File: src/rtl/register_file_8x16.sv
// 2**ADDR_W x DATA_W register file: two combinational read ports, one write port; optional hardwired r0 and write-through bypass.
// Latency: reads 0 cycles, writes visible after 1 rising edge; no backpressure, every write is accepted.
module register_file_8x16 #(
    parameter int DATA_W   = 16,
    parameter int ADDR_W   = 3,
    parameter bit ZERO_REG = 1'b1,
    parameter bit BYPASS   = 1'b1
) (
    input  logic              clk,
    input  logic              rst_n,
    input  logic              sig_regWrite,
    input  logic [ADDR_W-1:0] wr_addr,
    input  logic [DATA_W-1:0] wr_data,
    input  logic [ADDR_W-1:0] rd_addr1,
    input  logic [ADDR_W-1:0] rd_addr2,
    output logic [DATA_W-1:0] data1,
    output logic [DATA_W-1:0] data2
);

    localparam int DEPTH = 2 ** ADDR_W;

    logic [DATA_W-1:0] r_regs [DEPTH];

    logic              w_wr_to_zero;
    logic              w_wr_en;
    logic [ADDR_W-1:0] w_rd_addr [2];
    logic [DATA_W-1:0] w_rd_dat  [2];

    assign w_wr_to_zero = ZERO_REG && (wr_addr == '0);
    // Qualifying with rst_n keeps bypass quiet while reset is held.
    assign w_wr_en      = rst_n && sig_regWrite && !w_wr_to_zero;

    always_ff @(posedge clk or negedge rst_n) begin
        if (!rst_n) begin
            for (int i = 0; i < DEPTH; i++) begin
                r_regs[i] <= '0;
            end
        end else if (w_wr_en) begin
            r_regs[wr_addr] <= wr_data;
        end
    end

    assign w_rd_addr[0] = rd_addr1;
    assign w_rd_addr[1] = rd_addr2;

    for (genvar p = 0; p < 2; p++) begin : g_rd_port
        always_comb begin
            w_rd_dat[p] = r_regs[w_rd_addr[p]];
            if (ZERO_REG && (w_rd_addr[p] == '0)) begin
                w_rd_dat[p] = '0;
            end
            if (BYPASS && w_wr_en && (w_rd_addr[p] == wr_addr)) begin
                w_rd_dat[p] = wr_data;
            end
            if (!rst_n) begin
                w_rd_dat[p] = '0;
            end
        end
    end

    assign data1 = w_rd_dat[0];
    assign data2 = w_rd_dat[1];

endmodule

File: config.mk
export PLATFORM = asap7
export DESIGN_NAME = register_file_8x16
export DESIGN_NICKNAME = d
export VERILOG_FILES = /design/src/rtl/register_file_8x16.sv
export SDC_FILE = /design/constraint.sdc
export NUM_CORES = 1
export LEC_CHECK = 0
export BUFFER_PORTS_ARGS = -buffer_cell BUFx2_ASAP7_75t_R
export CAP_MARGIN = 0
export CELL_PAD_IN_SITES_DETAIL_PLACEMENT = 1
export CELL_PAD_IN_SITES_GLOBAL_PLACEMENT = 2
export CORE_MARGIN = 0.75
export CORE_UTILIZATION = 43
export CORNER = WC
export DETAILED_ROUTE_END_ITERATION = 12
export GPL_TIMING_DRIVEN = 1
export PLACE_DENSITY_LB_ADDON = 0.1
export SETUP_SLACK_MARGIN = 20.0
export SLEW_MARGIN = 0
export SYNTH_ARGS = -nofsm -noshare
export SYNTH_HDL_FRONTEND = slang
export SYNTH_SLANG_ARGS = --single-unit
File: constraint.sdc
# times in ps, capacitances in fF
create_clock -name clk -period 485 [get_ports clk]
set_clock_uncertainty 15 [all_clocks]
set_input_delay 24.25 -clock clk [delete_from_list [all_inputs] [get_ports clk]]
set_output_delay 24.25 -clock clk [all_outputs]
set_load 1 [all_outputs]
File: asap7_excerpts/config.mk
# From asap7/config.mk (excerpt)
# The design's config.mk overrides what is set with ?=.
export DONT_USE_CELLS          = *x1p*_ASAP7* *xp*_ASAP7*
export DONT_USE_CELLS          += SDF* ICG*
export IO_PLACER_H             ?= M4
export IO_PLACER_V             ?= M5
export PLACE_DENSITY ?= 0.60
export MIN_ROUTING_LAYER       ?= M2
export MIN_CLK_ROUTING_LAYER   ?= M4
export MAX_ROUTING_LAYER       ?= M7
File: asap7_excerpts/tech.lef
# From asap7/lef/asap7_tech_1x_201209.lef (excerpt)
LAYER M1
  TYPE ROUTING ;
  DIRECTION VERTICAL ;
  PITCH 0.036 ;
  WIDTH 0.018 ;
END M1
LAYER M2
  TYPE ROUTING ;
  DIRECTION HORIZONTAL ;
  WIDTH 0.018 ;
  PITCH 0.045 0.036 ;
END M2
LAYER M3
  TYPE ROUTING ;
  DIRECTION VERTICAL ;
  PITCH 0.036 ;
  WIDTH 0.018 ;
END M3
LAYER M4
  TYPE ROUTING ;
  DIRECTION HORIZONTAL ;
  PITCH 0.048 ;
  WIDTH 0.024 ;
END M4
LAYER M5
  TYPE ROUTING ;
  DIRECTION VERTICAL ;
  PITCH 0.048 ;
  WIDTH 0.024 ;
END M5
LAYER M6
  TYPE ROUTING ;
  DIRECTION HORIZONTAL ;
  PITCH 0.064 ;
  WIDTH 0.032 ;
END M6
LAYER M7
  TYPE ROUTING ;
  DIRECTION VERTICAL ;
  PITCH 0.064 ;
  WIDTH 0.032 ;
  TYPE ROUTING ;
  DIRECTION VERTICAL ;
END M7
# From asap7/lef/asap7sc7p5t_28_R_1x_220121a.lef (excerpt)
SITE asap7sc7p5t
  CLASS CORE ;
  SIZE 0.054 BY 0.270 ;
END asap7sc7p5t
File: asap7_excerpts/setRC.tcl
# From asap7/setRC.tcl (excerpt)
# kohm/um and fF/um, for estimates until the routed wires are extracted.
set_layer_rc -layer M2 -resistance 4.62311E-02 -capacitance 1.84542E-01
set_layer_rc -layer M3 -resistance 3.63251E-02 -capacitance 1.53955E-01
set_layer_rc -layer M4 -resistance 2.03083E-02 -capacitance 1.89434E-01
set_layer_rc -layer M5 -resistance 1.93005E-02 -capacitance 1.71593E-01
set_layer_rc -layer M6 -resistance 1.18619E-02 -capacitance 1.76146E-01
set_layer_rc -layer M7 -resistance 1.25311E-02 -capacitance 1.47030E-01
set_wire_rc -signal -resistance 3.23151E-02 -capacitance 1.73323E-01
set_wire_rc -clock -resistance 5.13971E-02 -capacitance 1.44549E-01
File: asap7_excerpts/cells.lib
/* Excerpt of the cell library that the flow read, with its values unchanged. Cells: for some kinds
   of gate, the type with the most total area after synthesis of run 1. It also covers part of the
   worst setup path after layout of run 1. Some of that path's arcs have their delay table, with
   only the index points near the path's slews and loads. Of an arc's conditions, only those that
   set its delay on the path are kept. All files have the units and conditions of the first. Other
   cells, attributes and tables are omitted. */
/* asap7/lib/NLDM/asap7sc7p5t_AO_RVT_SS_nldm_211120.lib.gz */
library (asap7sc7p5t_AO_RVT_SS_nldm_211120) {
  delay_model : table_lookup;
  capacitive_load_unit (1,ff);
  leakage_power_unit : "1pW";
  time_unit : "1ps";
  voltage_unit : "1V";
  nom_temperature : 100;
  nom_voltage : 0.63;
  operating_conditions (PVT_0P63V_100C) {
    process : 1;
    temperature : 100;
    voltage : 0.63;
  }
  lu_table_template (delay_template_7x7_x1) {
    variable_1 : input_net_transition;
    variable_2 : total_output_net_capacitance;
  }
  cell (AO21x1_ASAP7_75t_R) {
    area : 0.08748;
    leakage_power () {
      value : 1595.57;
    }
    pin (Y) {
      direction : output;
      function : "(A1 * A2) + (B)";
      max_capacitance : 46.08;
    }
    pin (A1) {
      direction : input;
      capacitance : 0.514506;
      rise_capacitance : 0.514506;
      fall_capacitance : 0.50706;
    }
    pin (A2) {
      direction : input;
      capacitance : 0.528252;
      rise_capacitance : 0.528014;
      fall_capacitance : 0.528252;
    }
    pin (B) {
      direction : input;
      capacitance : 0.529141;
      rise_capacitance : 0.525341;
      fall_capacitance : 0.529141;
    }
  }
  cell (AO221x1_ASAP7_75t_R) {
    area : 0.1458;
    pin (Y) {
      direction : output;
      function : "(A1 * A2) + (B1 * B2) + (C)";
      max_capacitance : 46.08;
      timing () {
        related_pin : "B1";
        timing_sense : positive_unate;
        timing_type : combinational;
        when : "(A1 * !A2 * B2 * !C)";
        cell_fall (delay_template_7x7_x1) {
          index_1 ("10, 20, 40");
          index_2 ("0.72, 1.44");
          values ( \
            "42.4893, 47.9806", \
            "44.7449, 50.2475", \
            "50.1474, 55.6475" \
          );
        }
      }
    }
    pin (A1) {
      direction : input;
      capacitance : 0.437155;
      rise_capacitance : 0.434319;
      fall_capacitance : 0.437155;
    }
    pin (A2) {
      direction : input;
      capacitance : 0.404668;
      rise_capacitance : 0.403759;
      fall_capacitance : 0.404668;
    }
    pin (B1) {
      direction : input;
      capacitance : 0.483656;
      rise_capacitance : 0.483545;
      fall_capacitance : 0.483656;
    }
    pin (B2) {
      direction : input;
      capacitance : 0.451061;
      rise_capacitance : 0.451061;
      fall_capacitance : 0.44697;
    }
    pin (C) {
      direction : input;
      capacitance : 0.447895;
      rise_capacitance : 0.443705;
      fall_capacitance : 0.447895;
    }
  }
}
/* asap7/lib/NLDM/asap7sc7p5t_OA_RVT_SS_nldm_211120.lib.gz */
library (asap7sc7p5t_OA_RVT_SS_nldm_211120) {
  lu_table_template (delay_template_7x7_x1) {
    variable_1 : input_net_transition;
    variable_2 : total_output_net_capacitance;
  }
  cell (OA21x2_ASAP7_75t_R) {
    area : 0.10206;
    leakage_power () {
      value : 2495.68;
    }
    pin (Y) {
      direction : output;
      function : "(A1 * B) + (A2 * B)";
      max_capacitance : 92.16;
      timing () {
        related_pin : "B";
        timing_sense : positive_unate;
        timing_type : combinational;
        when : "(A1 * !A2)";
        cell_fall (delay_template_7x7_x1) {
          index_1 ("20, 40");
          index_2 ("1.44, 2.88");
          values ( \
            "30.3804, 34.8714", \
            "37.3183, 41.8519" \
          );
        }
      }
    }
    pin (A1) {
      direction : input;
      capacitance : 0.513005;
      rise_capacitance : 0.508331;
      fall_capacitance : 0.513005;
    }
    pin (A2) {
      direction : input;
      capacitance : 0.542924;
      rise_capacitance : 0.542924;
      fall_capacitance : 0.542145;
    }
    pin (B) {
      direction : input;
      capacitance : 0.531608;
      rise_capacitance : 0.531608;
      fall_capacitance : 0.525547;
    }
  }
}
/* asap7/lib/NLDM/asap7sc7p5t_SEQ_RVT_SS_nldm_220123.lib */
library (asap7sc7p5t_SEQ_RVT_SS_nldm_220123) {
  lu_table_template (delay_template_7x7) {
    variable_1 : input_net_transition;
    variable_2 : total_output_net_capacitance;
  }
  cell (DFFASRHQNx1_ASAP7_75t_R) {
    area : 0.37908;
    leakage_power () {
      value : 4004.39;
    }
    pin (QN) {
      direction : output;
      function : "IQN";
      max_capacitance : 46.08;
      timing () {
        related_pin : "CLK";
        timing_sense : non_unate;
        timing_type : rising_edge;
        cell_rise (delay_template_7x7) {
          index_1 ("40, 80");
          index_2 ("1.44, 2.88");
          values ( \
            "96.0466, 109.524", \
            "106.946, 120.426" \
          );
        }
      }
    }
    pin (CLK) {
      direction : input;
      capacitance : 0.433982;
      rise_capacitance : 0.433982;
      fall_capacitance : 0.433396;
    }
    pin (D) {
      direction : input;
      capacitance : 0.527811;
      rise_capacitance : 0.527811;
      fall_capacitance : 0.521693;
    }
    pin (RESETN) {
      direction : input;
      capacitance : 0.704025;
      rise_capacitance : 0.704025;
      fall_capacitance : 0.701066;
    }
    pin (SETN) {
      direction : input;
      capacitance : 1.02641;
      rise_capacitance : 1.02641;
      fall_capacitance : 1.0259;
    }
    ff (IQN,IQNN) {
      clear : "!SETN";
      clocked_on : "CLK";
      next_state : "!D";
      preset : "!RESETN";
    }
  }
}
/* asap7/lib/NLDM/asap7sc7p5t_SIMPLE_RVT_SS_nldm_211120.lib.gz */
library (asap7sc7p5t_SIMPLE_RVT_SS_nldm_211120) {
  lu_table_template (delay_template_7x7_x1) {
    variable_1 : input_net_transition;
    variable_2 : total_output_net_capacitance;
  }
  cell (NAND2x1_ASAP7_75t_R) {
    area : 0.08748;
    leakage_power () {
      value : 1019.9;
    }
    pin (Y) {
      direction : output;
      function : "(!A) + (!B)";
      max_capacitance : 46.08;
      timing () {
        related_pin : "B";
        timing_sense : negative_unate;
        timing_type : combinational;
        cell_fall (delay_template_7x7_x1) {
          index_1 ("40, 80");
          index_2 ("0.72, 1.44");
          values ( \
            "17.6222, 22.6604", \
            "22.5577, 29.4689" \
          );
        }
      }
    }
    pin (A) {
      direction : input;
      capacitance : 0.924899;
      rise_capacitance : 0.924899;
      fall_capacitance : 0.89242;
    }
    pin (B) {
      direction : input;
      capacitance : 0.924444;
      rise_capacitance : 0.924352;
      fall_capacitance : 0.924444;
    }
  }
}
# ---- Use of the excerpt's cells after synthesis of run 1
# cell_type count total_area_um2
set synth_cell_usage {}
lappend synth_cell_usage {DFFASRHQNx1 112 42.457}
lappend synth_cell_usage {NAND2x1 130 11.372}
lappend synth_cell_usage {AO21x1 112 9.798}
lappend synth_cell_usage {OA21x2 96 9.798}
lappend synth_cell_usage {AO221x1 32 4.666}
lappend synth_cell_usage {{other types (18)} 359 31.201}
lappend synth_cell_usage {{all cells} 841 109.292}

# ---- Worst setup path after layout of run 1, arc by arc
# Extracted parasitics: loads include the wires, and delays are computed at the effective capacitance, not at the whole load.
dict set report layout_launch {
  path_type {register to output}
  launch_clock_arrival_ps 104.0
}
# cell_type pins edge_in_out input_wire_delay_ps input_transition_ps fanout load_fF cell_delay_ps
set layout_arcs {}
lappend layout_arcs {DFFASRHQNx1 {CLK -> QN} {rise -> rise} 0.0 54.6 3 2.78 112.5}
lappend layout_arcs {NAND2x1 {B -> Y} {rise -> fall} 0.2 61.2 1 0.68 19.9}
lappend layout_arcs {OA21x2 {B -> Y} {fall -> fall} 0.1 22.0 1 0.58 28.4}
lappend layout_arcs {AO221x1 {B1 -> Y} {fall -> fall} 0.0 14.9 1 0.69 43.3}
lappend layout_arcs {OA211x2 {B -> Y} {fall -> fall} 0.1 20.1 1 1.09 56.1}
lappend layout_arcs {AO32x1 {A3 -> Y} {fall -> fall} 0.1 22.2 1 1.68 55.6}
lappend layout_arcs {BUFx3 {A -> Y} {fall -> fall} 0.4 30.8 1 1.14 33.1}
dict set report layout_path_end {
  arrival_time_ps 454.0
  t_required_ps 445.8
  slack_ps -8.2
}

==> results of run 1 <==
cells in the final DEF (no fill, tap or decap), drive strengths merged:
cell type  netlist  routed
BUF             99     205
NAND2          130     130
AO21           112     112
DFFASRHQN      112     112
TIEHI            1     112
OA21            96      96
NOR2            82      82
INV             57      61
AND2            36      36
AO221           32      32
OA211           32      32
AO32            32      32
XNOR2            6       6
AND3             6       6
CKINVDC          0       3
AND4             2       2
AOI21            2       2
OR5              2       2
OR3              1       1
AND5             1       1
area by class of cell:
cell class	count	area (um^2)
fillers	1813	123
clock buffers	9	0.919
inverters	57	2.55
repair buffers	196	15.1
well taps	116	3.38
tie cells	112	4.90
flip-flops and latches	112	42.5
multi-input cells	572	55.8
clock inverters	7	1.40
power by group through the flow:
stage / Combinational, mW / Clock [mW] / Sequential, mW
floorplan: 0.223 / 0 / 0.308
global placement: 0.249 / 0 / 0.314
detailed placement: 0.253 / 0 / 0.314
CTS: 0.289 / 0.119 / 0.306
global route: 0.309 / 0.124 / 0.309
finish: 0.294 / 0.116 / 0.305
stage by stage:
step	cells	cell area, um^2
after floorplan	952	114
after global placement	1064	116
after detailed placement	1064	116
after CTS	1169	126
after global routing	1181	127
final	1181	127
worst min-delay path, cell delays in order:
cell and delay, ps:
BUFx2 25, BUFx2 32, BUFx2 39, AO21x1 35
how the worst max path moves through the flow:
stage	start	endpoint	slack, ps
floorplan	wr_addr[2]	data1[0]	129
global route	r_regs[75]	data1[11]	-27
global placement	rd_addr1[0]	data1[13]	70
detailed placement	rd_addr1[0]	data1[12]	69
CTS	r_regs[78]	data1[14]	-11
finish	r_regs[78]	data1[14]	-8
cell families (layout without fill, tap and decap cells):
| group | Yosys count | count (layout) | share of synthesized area |
|---|---|---|---|
| AO/OA/AOI/OAI | 306 | 306 | 0.292 |
| AND/OR/NAND/NOR | 260 | 260 | 0.209 |
| other | 1 | 112 | 0.000400 |
| XOR/XNOR | 6 | 6 | 0.00880 |
| buffers and inverters | 156 | 269 | 0.100 |
| flip-flops | 112 | 112 | 0.388 |
repair_timing:
item / CTS / global route
hold buffers: 40 / 4
pin swaps: 27 / 5
endpoints found under the hold margin: 188 / 13
endpoints found under the setup margin: 32 / 32
setup buffers: 49 / 8
gates resized for setup: 32 / 0
layer usage:
layer	part of all wire	vias up	global-route usage	wire, um
M4	0.091	66	0.0218	283
M5	0.017	0	0.0200	52
M6	0	0	0	0
M1	-	3181	-	-
M7	0	-	0	0
M3	0.53	565	0.279	1660
M2	0.36	5117	0.285	1130
==> run metrics, run 1 <==
status=finished, violations left; failing checks=setup timing; largest fanout on the critical path=3; via count=8929; Synth Register Bits=112; Power Density=5660 nW/um^2; main flop type after synthesis=DFFASRHQNx1; H-tree depth=3; required time of the critical path=446 ps; post-layout util=0.507; Tot Pwr=0.716 mW; worst hold path type=primary input to flop; HPWL Detailed=2.01 mm; worst hold endpoint=r_regs[29]; post-synthesis cell type count=23; DP Worst Slack=68.8 ps; GP Congestion=0.557; final period utilization=1.02; Flop pwr share=0.427; reg2reg end=r_regs[110]; top-area cell type share of the netlist area=0.388; Avg Vias per Cell=7.56; leakage power=1110 nW; die area=304 um^2; Clk Latency, worst-skew pair=104 ps; max-slew violations=0; Slew @ Worst Pin=249 ps; GRT Total Usage=0.125; Largest register FFs=112; Final Worst Setup Slack=-8.21 ps; Crit Reg-Reg Startpoint=r_regs[110]; Antenna Cells=0; highest achievable clock rate=2.03 GHz; first-pass GRT wire length=4.71 mm; final WL=3.13 mm; Net Switching=0.248 mW; CTS Buf Count=9; setup TNS=-63.2 ps; most frequent cell after synthesis=NAND2x1; critical path data arrival time=454 ps; Post-route DRC=0; largest net degree at the start of global routing=64; Hold Vio Cnt, Final=0; CTS sink cnt=112; Max VDD drop=2410 uV; critical path, cell by cell=NAND2x1, OA21x2, AO221x1, OA211x2, AO32x1, BUFx3; Largest Register=r_regs; IO Port Bufs=59; RSZ-0062 raised after global routing=yes; Synth area leader=DFFASRHQNx1; top cells by count, synth=NAND2x1, AO21x1, DFFASRHQNx1, OA21x2, NOR2x1; Wirelength per Cell=2.65 um; Power Internal=0.467 mW; hold wc startpoint=wr_data[13]; syn_area_per_cell=0.130 um^2; WP depth=6; final setup violation count=15; Largest regs=r_regs x112; Hold Path Depth=4; maxcap violations=0; CP max-delay cell=DFFASRHQNx1; Tmin final=493 ps; sequential area share after synthesis=0.388; worst reg-to-reg setup slack=236 ps; startpoint types=flop; cells after synthesis=841; die width=17.4 um; Slew headroom=0.221; Worst Hold Slack=5.09 ps; total gr overflow=0; critical path class=flop to output port; I/O pins=60; mapped cell area=109 um^2; Comb power frac=0.411; post-synthesis async set-or-reset flop share=1.00; Critical Path Sink Type=output port; Nets=1088; TritonCTS clock tree=built; initial DRC count=268; clk root buf=BUFx4; Initial Util=0.438; CTS clock-pin slew for the worst setup and hold paths=55 ps; clock share of power=0.162; Die Y=17.4 um; P&R area growth vs syn=15.8%; Bufs on Longest Clock Path=2; crit path buf inv count=1; Sw Ratio=0.346; DRT Pass-1 Iters=6; DRT antenna net count=0; Worst R2R Path Depth=4; core footprint=249 um^2; Worst path top cell family by delay=compound AO/OA/AOI/OAI gates; slowest stage delay, CP=112 ps; vias in the first global route=8371; YS warnings=1; row cnt=58; leading post-synthesis cells by cell area=DFFASRHQNx1, NAND2x1, AO21x1, OA21x2, NOR2x1; share of cells above drive strength 1=0.364
No activity file was read; power rests on OpenSTA's default activity.
==> inputs of run 2 (changes only) <==
CORE_UTILIZATION = 41   (was 43)
clock period = 530 ps   (was 485 ps; I/O delays follow)
==> run metrics, run 2 (synthesis results as in run 1) <==
core footprint=264 um^2; Clk Latency, worst-skew pair=104 ps; HPWL Detailed=2.01 mm; maxcap violations=0; CTS sink cnt=112; required time of the critical path=489 ps; DP Worst Slack=75.0 ps; Final Worst Setup Slack=33.8 ps; Bufs on Longest Clock Path=2; WL M2=1.22 mm; RSZ-0062 raised after global routing=yes; final setup violation count=0; Post-Layout Cell Count=1132; Largest register FFs=112; Max VDD drop=2150 uV; total gr overflow=0; max-slew violations=0; die width=17.8 um; initial DRC count=256; vias in the first global route=7872; share of cells above drive strength 1=0.331; Largest Register=r_regs; commonest cells after routing, fill and taps aside=NAND2x1, BUFx2, AO21x1, DFFASRHQNx1, TIEHIx1; crit path buf inv count=2; via count=8659; critical path data arrival time=455 ps; DRT antenna net count=0; largest net degree at the start of global routing=76; worst hold path type=primary input to flop; I/O pins=60; Critical Path Sink Type=output port; row cnt=60; status=finished clean; highest achievable clock rate=2.02 GHz; DRT Pass-1 Iters=6; Slew @ Worst Pin=237 ps; IO Port Bufs=59; Wirelength per Cell=2.75 um; largest fanout on the critical path=2; P&R area growth vs syn=11.9%; Fillers=1794; Tot Pwr=0.640 mW; Largest regs=r_regs x112; Tmin final=496 ps; Die Y=17.8 um; Slew headroom=0.260; commonest non-fill, non-tap cell in the layout=NAND2x1; first-pass GRT wire length=4.63 mm; Worst path top cell family by delay=compound AO/OA/AOI/OAI gates; Post-route DRC=0; Avg Vias per Cell=7.65; GRT Total Usage=0.117; worst reg-to-reg setup slack=286 ps; M3 WL=1.59 mm; final WL=3.12 mm; clk root buf=BUFx4; CTS Buf Count=9; setup TNS=0 ps; wire length on M4=238 um; critical path class=flop to output port; CP max-delay cell=DFFASRHQNx1; critical path, cell by cell=INVx1, OA21x2, AO221x1, OA211x2, AO32x1, BUFx2; die area=318 um^2; CTS clock-pin slew for the worst setup and hold paths=54 ps; GP Congestion=0.545; slowest stage delay, CP=102 ps; leakage power=1040 nW; final period utilization=0.936; H-tree depth=3; Initial Util=0.414; TritonCTS clock tree=built; Nets=1035; Antenna Cells=0; Power Density=5240 nW/um^2; startpoint types=flop; placed cell count=1061; Hold Vio Cnt, Final=0
==> run 2: path summary, 6_finish.rpt <==
check | start | end | cells after the start
setup / recovery | r_regs[108] | data2[12] | 6
hold / removal | wr_data[6] | r_regs[38] | 4
setup reg to reg | r_regs[67] | r_regs[67] | 3
hold reg to reg | r_regs[85] | r_regs[85] | 2
max in group asynchronous | rst_n | r_regs[92] | 5
min in group asynchronous | rst_n | r_regs[8] | 5
==> run 2: power breakdown <==
part           total [mW]  internal (mW)  switching, mW
Sequential          0.283          0.238         0.0445
Clock               0.113         0.0412         0.0717
Combinational       0.245          0.141          0.103
Total               0.640          0.420          0.219
==> run 2: stage by stage <==
| step | area (um^2) | util | hold WS (ps) |
|---|---|---|---|
| after floorplan | 114 | - | -16.7 |
| after global placement | 116 | 0.440 | 17.8 |
| after detailed placement | 116 | 0.440 | 17.7 |
| after CTS | 121 | 0.458 | 0.795 |
| after global routing | 122 | 0.463 | 0.836 |
| final | 122 | 0.463 | 7.68 |
==> run 2: what timing repair did <==
action	CTS	global route
endpoints found under the hold margin	172	5
hold buffers	38	2
endpoints found under the setup margin	0	13
resized for setup	0	4
setup buffers	0	15
==> run 2: metal layers <==
metal	part of all wire	vias to the layer above	track usage
M5	0.018	2	0.0208
M4	0.076	64	0.0165
M7	0	-	0
M1	-	3075	-
M6	0.00096	0	0
M3	0.51	503	0.247
M2	0.39	5015	0.283
==> run 2: cell type report <==
cell class,count,area (um^2),area share
Clock buffer,11,1.30,0.0106
Clock inverter,5,0.773,0.00632
Inverter,57,2.55,0.0209
Multi-Input combinational cell,572,55.8,0.457
Sequential cell,112,42.5,0.347
Tap cell,120,3.50,0.0286
Tie cell,112,4.90,0.0401
Timing Repair Buffer,143,11.0,0.0897
==> run 2: worst reg2reg max path: cells and delay by family, from the launching register on <==
| family | cells | stage delay (ps) |
|---|---|---|
| AO/OA/AOI/OAI | 1 | 29 |
| flip-flops | 1 | 120 |
| buffers and inverters | 1 | 45 |
| AND/OR/NAND/NOR | 1 | 17 |
